===== config.mk =====
export PLATFORM = asap7
export DESIGN_NAME = jump_controller
export DESIGN_NICKNAME = d
export VERILOG_FILES = /design/src/rtl/jump_controller.sv
export SDC_FILE = /design/constraint.sdc
export NUM_CORES = 1
export LEC_CHECK = 0
export ABC_CLOCK_PERIOD_IN_PS = 380
export BUFFER_PORTS_ARGS = -buffer_cell BUFx2_ASAP7_75t_R
export CORE_MARGIN = 1.5
export CORE_UTILIZATION = 48
export CORNER = TC
export CTS_CLUSTER_SIZE = 30
export DETAILED_ROUTE_END_ITERATION = 10
export PLACE_DENSITY = 0.65
export RECOVER_POWER = 100
export SLEW_MARGIN = 15
export SYNTH_ARGS = -nofsm -noshare
export SYNTH_HDL_FRONTEND = slang
export SYNTH_SLANG_ARGS = --single-unit

===== constraint.sdc =====
# times in ps, capacitances in fF
create_clock -name clock -period 380 [get_ports clock]
set_input_delay 76 -clock clock [delete_from_list [all_inputs] [get_ports clock]]
set_output_delay 76 -clock clock [all_outputs]
set_load 0.5 [all_outputs]

===== src/rtl/jump_controller.sv =====
// Control-flow sequencer feeding the program counter: decodes jump class, owns the
// return-address stack, WAIT-style delays and the halt state, paced to a synchronous ROM.
module jump_controller #(
  parameter int ADDR_WIDTH    = 12,
  parameter int STACK_DEPTH   = 8,
  parameter int FETCH_LATENCY = 1
) (
  input  logic                  clock,
  input  logic                  reset,
  input  logic                  instr_valid,
  input  logic [2:0]            jump_op,
  input  logic [ADDR_WIDTH-1:0] target,
  input  logic                  zero_flag,
  input  logic [ADDR_WIDTH-1:0] address,
  output logic [2:0]            flagPC,
  output logic [ADDR_WIDTH-1:0] newAddress,
  output logic                  stack_error,
  output logic                  halted
);

  localparam int IDXW = $clog2(STACK_DEPTH);
  localparam int SPW  = IDXW + 1;

  localparam logic [2:0] PC_HOLD     = 3'd0;
  localparam logic [2:0] PC_INCREASE = 3'd1;
  localparam logic [2:0] PC_JUMP     = 3'd2;
  localparam logic [2:0] PC_DELAY    = 3'd3;

  localparam logic [3:0]     LATENCY = 4'(FETCH_LATENCY);
  localparam logic [SPW-1:0] SP_FULL = SPW'(STACK_DEPTH);

  typedef enum logic [1:0] {
    S_RUN,
    S_FETCH_WAIT,
    S_DELAYING,
    S_HALTED
  } state_e;

  typedef enum logic [2:0] {
    OP_NONE = 3'd0,
    OP_JMP  = 3'd1,
    OP_BEQZ = 3'd2,
    OP_BNEZ = 3'd3,
    OP_CALL = 3'd4,
    OP_RET  = 3'd5,
    OP_WAIT = 3'd6,
    OP_HALT = 3'd7
  } op_e;

  state_e                  state_q, state_d;
  logic [3:0]              cnt_q, cnt_d;
  logic [SPW-1:0]          sp_q;
  logic [ADDR_WIDTH-1:0]   wait_addr_q, wait_addr_d;
  logic [2:0]              flag_d;
  logic [ADDR_WIDTH-1:0]   new_addr_d;
  logic                    err_d;
  logic                    push, pop;

  logic [ADDR_WIDTH-1:0]   stack_mem [STACK_DEPTH];
  logic [IDXW-1:0]         push_idx, top_idx;
  logic [ADDR_WIDTH-1:0]   return_addr;

  // With sp == STACK_DEPTH the low bits wrap to 0, so top_idx still names the last entry.
  assign push_idx    = sp_q[IDXW-1:0];
  assign top_idx     = sp_q[IDXW-1:0] - IDXW'(1);
  assign return_addr = address + ADDR_WIDTH'(1);
  assign halted      = (state_q == S_HALTED);

  always_comb begin
    // NOTE: every output of this block gets a default first, so no path can infer a latch.
    state_d     = state_q;
    cnt_d       = cnt_q;
    wait_addr_d = wait_addr_q;
    flag_d      = PC_HOLD;
    new_addr_d  = newAddress;
    err_d       = stack_error;
    push        = 1'b0;
    pop         = 1'b0;

    unique case (state_q)
      S_RUN: begin
        if (instr_valid) begin
          state_d = S_FETCH_WAIT;
          cnt_d   = LATENCY;
          case (op_e'(jump_op))
            OP_NONE: flag_d = PC_INCREASE;
            OP_JMP: begin
              flag_d     = PC_JUMP;
              new_addr_d = target;
            end
            OP_BEQZ: begin
              flag_d = zero_flag ? PC_JUMP : PC_INCREASE;
              if (zero_flag) new_addr_d = target;
            end
            OP_BNEZ: begin
              flag_d = !zero_flag ? PC_JUMP : PC_INCREASE;
              if (!zero_flag) new_addr_d = target;
            end
            OP_CALL: begin
              if (sp_q == SP_FULL) begin
                err_d   = 1'b1;
                state_d = S_HALTED;
              end else begin
                push       = 1'b1;
                flag_d     = PC_JUMP;
                new_addr_d = target;
              end
            end
            OP_RET: begin
              if (sp_q == '0) begin
                err_d   = 1'b1;
                state_d = S_HALTED;
              end else begin
                pop        = 1'b1;
                flag_d     = PC_JUMP;
                new_addr_d = stack_mem[top_idx];
              end
            end
            OP_WAIT: begin
              flag_d      = PC_DELAY;
              wait_addr_d = address;
              state_d     = S_DELAYING;
            end
            OP_HALT: state_d = S_HALTED;
          endcase
        end
      end

      // The ROM needs FETCH_LATENCY cycles to present the instruction at the new PC.
      S_FETCH_WAIT: begin
        if (cnt_q <= 4'd1) begin
          cnt_d   = 4'd0;
          state_d = S_RUN;
        end else begin
          cnt_d = cnt_q - 4'd1;
        end
      end

      S_DELAYING: begin
        if (address == wait_addr_q) begin
          flag_d = PC_DELAY;
        end else begin
          state_d = S_FETCH_WAIT;
          cnt_d   = LATENCY;
        end
      end

      S_HALTED: ;
    endcase
  end

  // NOTE: sequential state uses non-blocking assignments so every register samples pre-edge values.
  always_ff @(posedge clock) begin
    if (reset) begin
      state_q     <= S_FETCH_WAIT;
      cnt_q       <= LATENCY;
      sp_q        <= '0;
      wait_addr_q <= '0;
      flagPC      <= PC_HOLD;
      newAddress  <= '0;
      stack_error <= 1'b0;
    end else begin
      state_q     <= state_d;
      cnt_q       <= cnt_d;
      wait_addr_q <= wait_addr_d;
      flagPC      <= flag_d;
      newAddress  <= new_addr_d;
      stack_error <= err_d;
      if (push)     sp_q <= sp_q + SPW'(1);
      else if (pop) sp_q <= sp_q - SPW'(1);
    end
  end

  // NOTE: the stack array has no reset; only sp is cleared, which is enough to empty it.
  always_ff @(posedge clock) begin
    if (push && !reset) stack_mem[push_idx] <= return_addr;
  end

endmodule

### Yosys cells after proc, flatten, opt, wreduce, memory -nomap -nowiden

Memories as Yosys holds them, arrays and structs flattened.
Index checks and enable logic that the tools add are counted.

| operators by class | value |
|---|---|
| reductions and logical operators | 14 |
| $add $sub $neg | 5 |
| mux-type cells | 39 |
| eq/ne operators | 21 |
| order comparisons | 1 |

Operator list:

| operator | number |
|---|---|
| one-hot mux 12 bit (5 select lines) | 1 |
| two-way mux 12 bit | 4 |
| two-way mux 2 bit | 11 |
| two-way mux 4 bit | 5 |
| != test 2 bit, second input constant | 9 |
| one-hot mux 2 bit (7 select lines) | 1 |
| adder 12 x 1 -> 12 bit, second input constant | 1 |
| equality test 12 bit | 1 |
| equality test 3 bit, second input constant | 4 |
| two-way mux 1 bit | 12 |
| one-hot mux 4 bit (3 select lines) | 1 |
| one-hot mux 2 bit (4 select lines) | 1 |
| subtractor 4 x 1 -> 4 bit, second input constant | 2 |
| AND reduction 7 bit | 1 |
| equality test 3 x 2 -> 1 bit, second input constant | 2 |
| one-hot mux 2 bit (3 select lines) | 1 |
| AND reduction 3 bit | 2 |
| AND reduction 5 bit | 1 |
| nonzero test 5 bit | 1 |
| adder 4 x 1 -> 4 bit, second input constant | 1 |
| equality test 2 bit, second input constant | 2 |
| equality test 4 bit, second input constant | 1 |
| <= comparator 4 x 1 -> 1 bit, second input constant | 1 |
| logical NOT 4 bit | 1 |
| other kinds (12) | 13 |

| storage, ports and cells | value |
|---|---|
| RAM bits | 96 |
| bits of input ports | 31 |
| flip-flop bits (word level) | 38 |
| memories | 1 |
| output and inout bits | 17 |

Memory list:

| memory | words | bits a word | read ports | clocked after memory_dff | write ports | line | source |
|---|---|---|---|---|---|---|---|
| stack_mem | 8 | 12 | 1 | 0 | 1 | 59 | `logic [ADDR_WIDTH-1:0] stack_mem [STACK_DEPTH];` |

### Depth between registers and ports, before layout

Gate-level depths: netlist (run 1).

| depth | value |
|---|---|
| word-level depth | 8 |
| gate-level depth with buffers | 8 |
| mapped depth without buffers | 6 |

### Worst setup path before layout (run 1)

Ideal clock, no wire load.

| path | value |
|---|---|
| kind | input to register |
| from | input port jump_op[2] |
| to | memory stack_mem[0][9] |
| stages on the path | 8 |
| path buffers | 3 |
| data arrival time | 290.4 ps |
| slack | 71.8 ps |
| path through | BUFx4f INVx2 OR4x1 OR5x1 BUFx3 BUFx6f NAND2x1 OA21x2 |

| between the ends | value |
|---|---|
| longest elaborated chain between the ends | 7 |

RTL lines:

| what | line | source |
|---|---|---|
| from (decl) | 11 | `input logic [2:0] jump_op,` |
| equality test 3 bit | 85 | `case (op_e'(jump_op))` |
| two-way mux 1 bit | 85 |  |
| two-way mux 1 bit | 82 | `if (instr_valid) begin` |
| two-way mux 1 bit | 80 | `unique case (state_q)` |
| logical AND 1 bit | 176 | `if (push && !reset) stack_mem[push_idx] <= return_addr;` |
| two-way mux 1 bit | 176 |  |
| two-way mux 1 bit (implied by the code) | 176 |  |
| to (decl) | 59 |  |

Every way passes these cells.

### Worst setup path in the final report (run 1)

| path | value |
|---|---|
| from | register state_q[1] |
| to | memory stack_mem[4][8] |

| between the ends | value |
|---|---|
| longest elaborated chain between the ends | 5 |

RTL lines:

| what | line | source |
|---|---|---|
| from (decl) | 50 | `state_e state_q, state_d;` |
| from (signal assigned) | 163 | `state_q <= state_d;` |
| logical NOT 2 bit | 80 |  |
| two-way mux 1 bit | 80 |  |
| logical AND 1 bit | 176 |  |
| two-way mux 1 bit | 176 |  |
| two-way mux 1 bit (implied by the code) | 176 |  |

Every way passes these cells.

==> impl_metrics.toml, run 1 <==
[clocking]
clockRootBuffer = "BUFx4"
post_cts_resized = 0
cts_sinks = 133
cts_setup_buffers = 0
clock_latency_ps = 85
clockBufferDepth = 2
ctsHoldBuffers = 0
htree_num_levels = 4
clk_pin_slew_ps = 15
cts_buffers = 17
cts_tree = "done"

[floorplan]
core_area_sq_um = 200
die_area_sq_um = 299
rows = 52
ios = 48
die_y_um = 17.3
die_x_um = 17.3
start_util = 0.490

[routing]
drt-vias-per-instance = 7.56
num_vias = 6588
antenna_left = 0
routedWlPerCell_um = 2.28
route.detailed.drc = 0
drt_wl_total_um = 1990
dr.first_iter.drc_count = 186
drt_first_pass_iters = 4

[hold_path]
hp-class = "in -> reg"
min-delay-start = "address[11]"
holdPathStages = 2
holdPathEnd = "wait_addr_q[11]"

[worst_setup_path]
r2r_cells = 6
crit_path_max_fanout = 24
rr_startpoint = "state_q[1]"
path_cells = "AND3x4 -> AND4x1 -> AND3x1 -> NAND2x2 -> NAND2x1 -> OA21x2"
crit_path_end_kind = "flop"
start_kind = "flop"
worst_ep_required_time_ps = 450
r2r_slack_ps = 36
slowest_delay_ps = 65
crit_arrival_ps = 414
path_class = "reg -> reg"
cp_top_family = "simple AND/OR/NAND/NOR gates"
crit_slowest_cell = "DFFHQNx1"
rr_endpoint = "stack_mem[4][8]"
critPathBufInv = 0

[yosys]
synth_ff_type = "DFFHQNx1"
postSynthAreaPerCell_sq_um = 0.135
yosysUniqueCellTypes = 41
synth_seq_cells = 133
ys_seq_area_frac = 0.395
synth_cells = 725
synth_nets = 756
synth_area_sq_um = 98.1
yosys_warnings = 1
async_flop_share = 0

[power_and_ir_drop]
vdd_drop_max_mv = 4.18
totalPowerFinal_uw = 1070
cellLeakagePower_uw = 0.109
p_per_area_nw_per_um2 = 9950

[finish]
areaGrowthSynthToFinish_pct = 9.30
drive_gt1_frac = 0.422
fin_nets = 786
final_common_cell = "DFFHQNx1"
post-route-util = 0.536
layout.cells.non_filler = 871
layout_common_cells = "133 x DFFHQNx1, 114 x NAND2x1, 98 x OA21x2"
fin_area_sq_um = 107
diodes = 0

[sta]
fmax_mhz = 2900
hold_viol_final = 0
slew-limit-headroom = 0.319
tightest_slew_ps = 218
fin_crit_sh = 0.907
setup-tns-final_ps = 0
fin_crit_ps = 344
final.setup_skew_ps = 5.22
maxSlewViolCount = 0
rsz0062_at_grt = "false"
finalSetupViolCount = 0

[placement]
placed_area_sq_um = 101
dp.final_hpwl_um = 1410
place.gp.congestion = 0.583
io_buffers = 46
placed_cells = 840

[global_routing]
grt-ovfl-total = 0
grt_pass1_wl_um = 3110
grt_util_all_layers = 0.0805
grt_pass1_vias = 6061
grt_max_degree = 27

[status]
status = "finished, final reports clean"

[flow_run]
max_cap_violations = 0
==> kinds of logic (layout without fill, tap and decap cells) <==
group,after synthesis,in the layout,share of synthesized area
buffers and inverters,98,140,0.0694
flip-flops,133,133,0.395
XOR/XNOR,26,26,0.0427
AND/OR/NAND/NOR,220,220,0.212
other,1,1,0.000446
AO/OA/AOI/OAI,247,247,0.280
==> worst register-to-register path, stage by stage, from the launching register on <==
cell and delay [ps]:
DFFHQNx1 65, AND3x4 39, AND4x1 51, AND3x1 59, NAND2x2 49, NAND2x1 42
OA21x2 25
==> where the power goes <==
| group | internal, uW | switching [uW] | total, uW |
|---|---|---|---|
| sequential | 442 | 11.6 | 454 |
| combinational | 58.2 | 55.5 | 114 |
| clock | 324 | 175 | 500 |
| total | 825 | 242 | 1070 |
==> state kept, by name, indices dropped and copies added, names as in the netlist <==
name	cells
cnt_q	4
flagPC	2
newAddress	12
sp_q	4
stack_error	1
stack_mem	96
state_q	2
wait_addr_q	12
==> worst max path at each step <==
stage                          start          endpoint  slack, ps  depth (start not counted)
after floorplan           jump_op[2]   stack_mem[0][9]         72                          8
after global placement    jump_op[2]  stack_mem[0][10]         41                          7
after detailed placement  jump_op[2]   stack_mem[1][7]         37                          7
after CTS                    sp_q[0]    newAddress[11]         50                          6
after global routing      state_q[1]   stack_mem[2][8]         26                          6
final                     state_q[1]   stack_mem[4][8]         36                          6
==> Yosys cell counts, types with 4 or more instances <==
| master | instances | area share |
|---|---|---|
| AND2x2 | 38 | 0.034 |
| AND3x1 | 12 | 0.011 |
| AND4x1 | 5 | 0.0052 |
| AO21x1 | 56 | 0.050 |
| AO221x1 | 8 | 0.012 |
| AOI211x1 | 13 | 0.023 |
| AOI21x1 | 13 | 0.015 |
| BUFx2 | 33 | 0.025 |
| BUFx3 | 11 | 0.0098 |
| BUFx6f | 9 | 0.013 |
| DFFHQNx1 | 133 | 0.40 |
| INVx1 | 42 | 0.019 |
| NAND2x1 | 113 | 0.10 |
| NAND2x2 | 4 | 0.0059 |
| NOR2x1 | 4 | 0.0036 |
| OA211x2 | 36 | 0.043 |
| OA21x2 | 98 | 0.10 |
| OA22x2 | 13 | 0.019 |
| OR2x2 | 4 | 0.0036 |
| OR3x1 | 24 | 0.021 |
| XNOR2x2 | 7 | 0.011 |
| XOR2x2 | 18 | 0.029 |
==> routing by layer <==
layer,share of wire,wire [um],vias up,track usage
M7,0,0,-,0
M6,0,0,0,0
M5,0.025,50,0,0.0202
M4,0.064,128,51,0.0224
M3,0.49,981,305,0.162
M2,0.42,827,3673,0.185
M1,-,-,2559,-
==> area by class of cell <==
| type | count | area, sq um |
|---|---|---|
| fill | 982 | 92.9 |
| clock buffer | 27 | 5.79 |
| sequential | 133 | 38.8 |
| tap | 104 | 3.03 |
| inverter | 43 | 1.90 |
| multi-input combinational | 493 | 52.3 |
| clock inverter | 4 | 0.437 |
| timing repair buffer | 66 | 4.97 |
| tie | 1 | 0.0437 |
==> stage by stage <==
step / setup WS [ps] / hold slack, ps
detailed placement: 36.7 / 53.1
finish: 35.5 / 29.4
global placement: 40.7 / 52.2
global route: 25.7 / 24.0
CTS: 50.4 / 26.5
floorplan: 71.8 / 51.1
Note: power is estimated with default switching activity, not from simulation.
==> run 2: changes to the inputs <==
Settings changed: CORE_UTILIZATION 48 to 41, PLACE_DENSITY 0.65 to 0.58.
==> run 2 against run 1 <==
Compared with the run above:
- largest cell class unchanged
- utilization decreased by 7.9 points
- combinational power about the same
- sequential power is essentially flat
- critical path type unchanged
- critical endpoint is now stack_mem[1][8]
- sequential share of layout area grew 0.17 points
- hold slack lost 1.5 ps
==> impl_metrics.toml, run 2 (same netlist as run 1, synthesis figures left out) <==
[routing]
drt-vias-per-instance = 7.33
drt_wl_total_um = 2060
drt_first_pass_iters = 4
dr.first_iter.drc_count = 180
num_vias = 6415
highest_layer = "M5"
route.m3.wl_um = 1010
routedWlPerCell_um = 2.36
route.detailed.drc = 0
wl_m2_um = 891
antenna_left = 0
wl_m4_um = 122

[clocking]
cts_buffers = 17
post_cts_resized = 0
clock_latency_ps = 86
cts_sinks = 133
clockBufferDepth = 2
cts_tree = "done"
ctsHoldBuffers = 0
cts_setup_buffers = 0
clk_pin_slew_ps = 16
htree_num_levels = 4
clockRootBuffer = "BUFx4"

[sta]
slew-limit-headroom = 0.599
tightest_slew_ps = 128
maxSlewViolCount = 0
fin_ws_ps = 19.3
final.setup_skew_ps = 7.01
setup-tns-final_ps = 0
finalSetupViolCount = 0
fin_crit_sh = 0.949
fmax_mhz = 2770
hold_viol_final = 0
rsz0062_at_grt = "false"
fin_crit_ps = 361

[placement]
placed_cells = 843
placed_area_sq_um = 101
io_buffers = 46
dp_slack_ps = 29.4
dp.final_hpwl_um = 1460
place.gp.congestion = 0.532

[global_routing]
grt_util_all_layers = 0.0737
grt_pass1_wl_um = 3220
grt_pass1_vias = 5892
grt-ovfl-total = 0
grt_max_degree = 29

[power_and_ir_drop]
cellLeakagePower_uw = 0.107
p_per_area_nw_per_um2 = 9580
vdd_drop_max_mv = 3.67
totalPowerFinal_uw = 1020

[finish]
final_common_cell = "DFFHQNx1"
fin_area_sq_um = 107
top_register = "stack_mem"
largest_reg_flops = 96
reg.largest.list = "stack_mem x96, newAddress x12, wait_addr_q x12"
fin_nets = 781
areaGrowthSynthToFinish_pct = 8.80
diodes = 0
drive_gt1_frac = 0.421
layout.cells.non_filler = 875
layout_common_cells = "133 x DFFHQNx1, 113 x NAND2x1, 98 x OA21x2"

[floorplan]
rows = 56
start_util = 0.420
die_y_um = 18.5
core_area_sq_um = 234
die_area_sq_um = 341
die_x_um = 18.5
ios = 48

[flow_run]
max_cap_violations = 0

[worst_setup_path]
worst_ep_required_time_ps = 450
critPathBufInv = 3
start_kind = "flop"
crit_arrival_ps = 430
crit_path_max_fanout = 23
slowest_delay_ps = 93
path_cells = "INVx1 -> BUFx2 -> OR5x1 -> BUFx2 -> NAND2x1 -> OA21x2"
path_class = "reg -> reg"
cp_common_cell = "BUFx2"
crit_path_end_kind = "flop"
cp_top_family = "buffers and inverters"
crit_slowest_cell = "DFFHQNx1"

[status]
status = "finished, final reports clean"

[hold_path]
hp-class = "in -> reg"
==> run 2: final timing paths <==
| check | startpoint | to | cells past startpoint | slack [ps] |
|---|---|---|---|---|
| worst max-delay path | sp_q[1] | stack_mem[1][8] | 6 | 19 |
| worst min-delay path | address[11] | wait_addr_q[11] | 2 | 28 |
| worst max register to register | sp_q[1] | stack_mem[1][8] | 6 | 19 |
| worst min register to register | stack_mem[1][10] | stack_mem[1][10] | 1 | 53 |
==> run 2: area by class of cell <==
class | instances | area [sq um]
multi-input combinational | 493 | 52.3
clock buffer | 21 | 4.56
sequential | 133 | 38.8
tie | 1 | 0.0437
fill | 1159 | 127
inverter | 43 | 1.90
timing repair buffer | 61 | 4.61
clock inverter | 11 | 1.24
tap | 112 | 3.27
==> run 2: routing by layer <==
layer  GRT usage  vias up
M7             0        -
M6             0        0
M5        0.0160        0
M4        0.0196       40
M3         0.145      275
M2         0.177     3550
M1             -     2550
==> run 2: per-stage QoR <==
step           hold WS (ps)  utilization
4_1_cts                26.8        0.458
2_1_floorplan          51.1            -
5_1_grt                23.7        0.457
6_report               27.9        0.457
3_5_place_dp           53.2        0.434
3_3_place_gp           52.4        0.434
==> run 2: power by group <==
part,internal (uW),switching [uW],leakage (uW),total (uW)
registers,442,11.9,0.0286,453
logic,57.6,55.1,0.0707,113
clock network,268,189,0.00813,456
total,767,256,0.107,1020
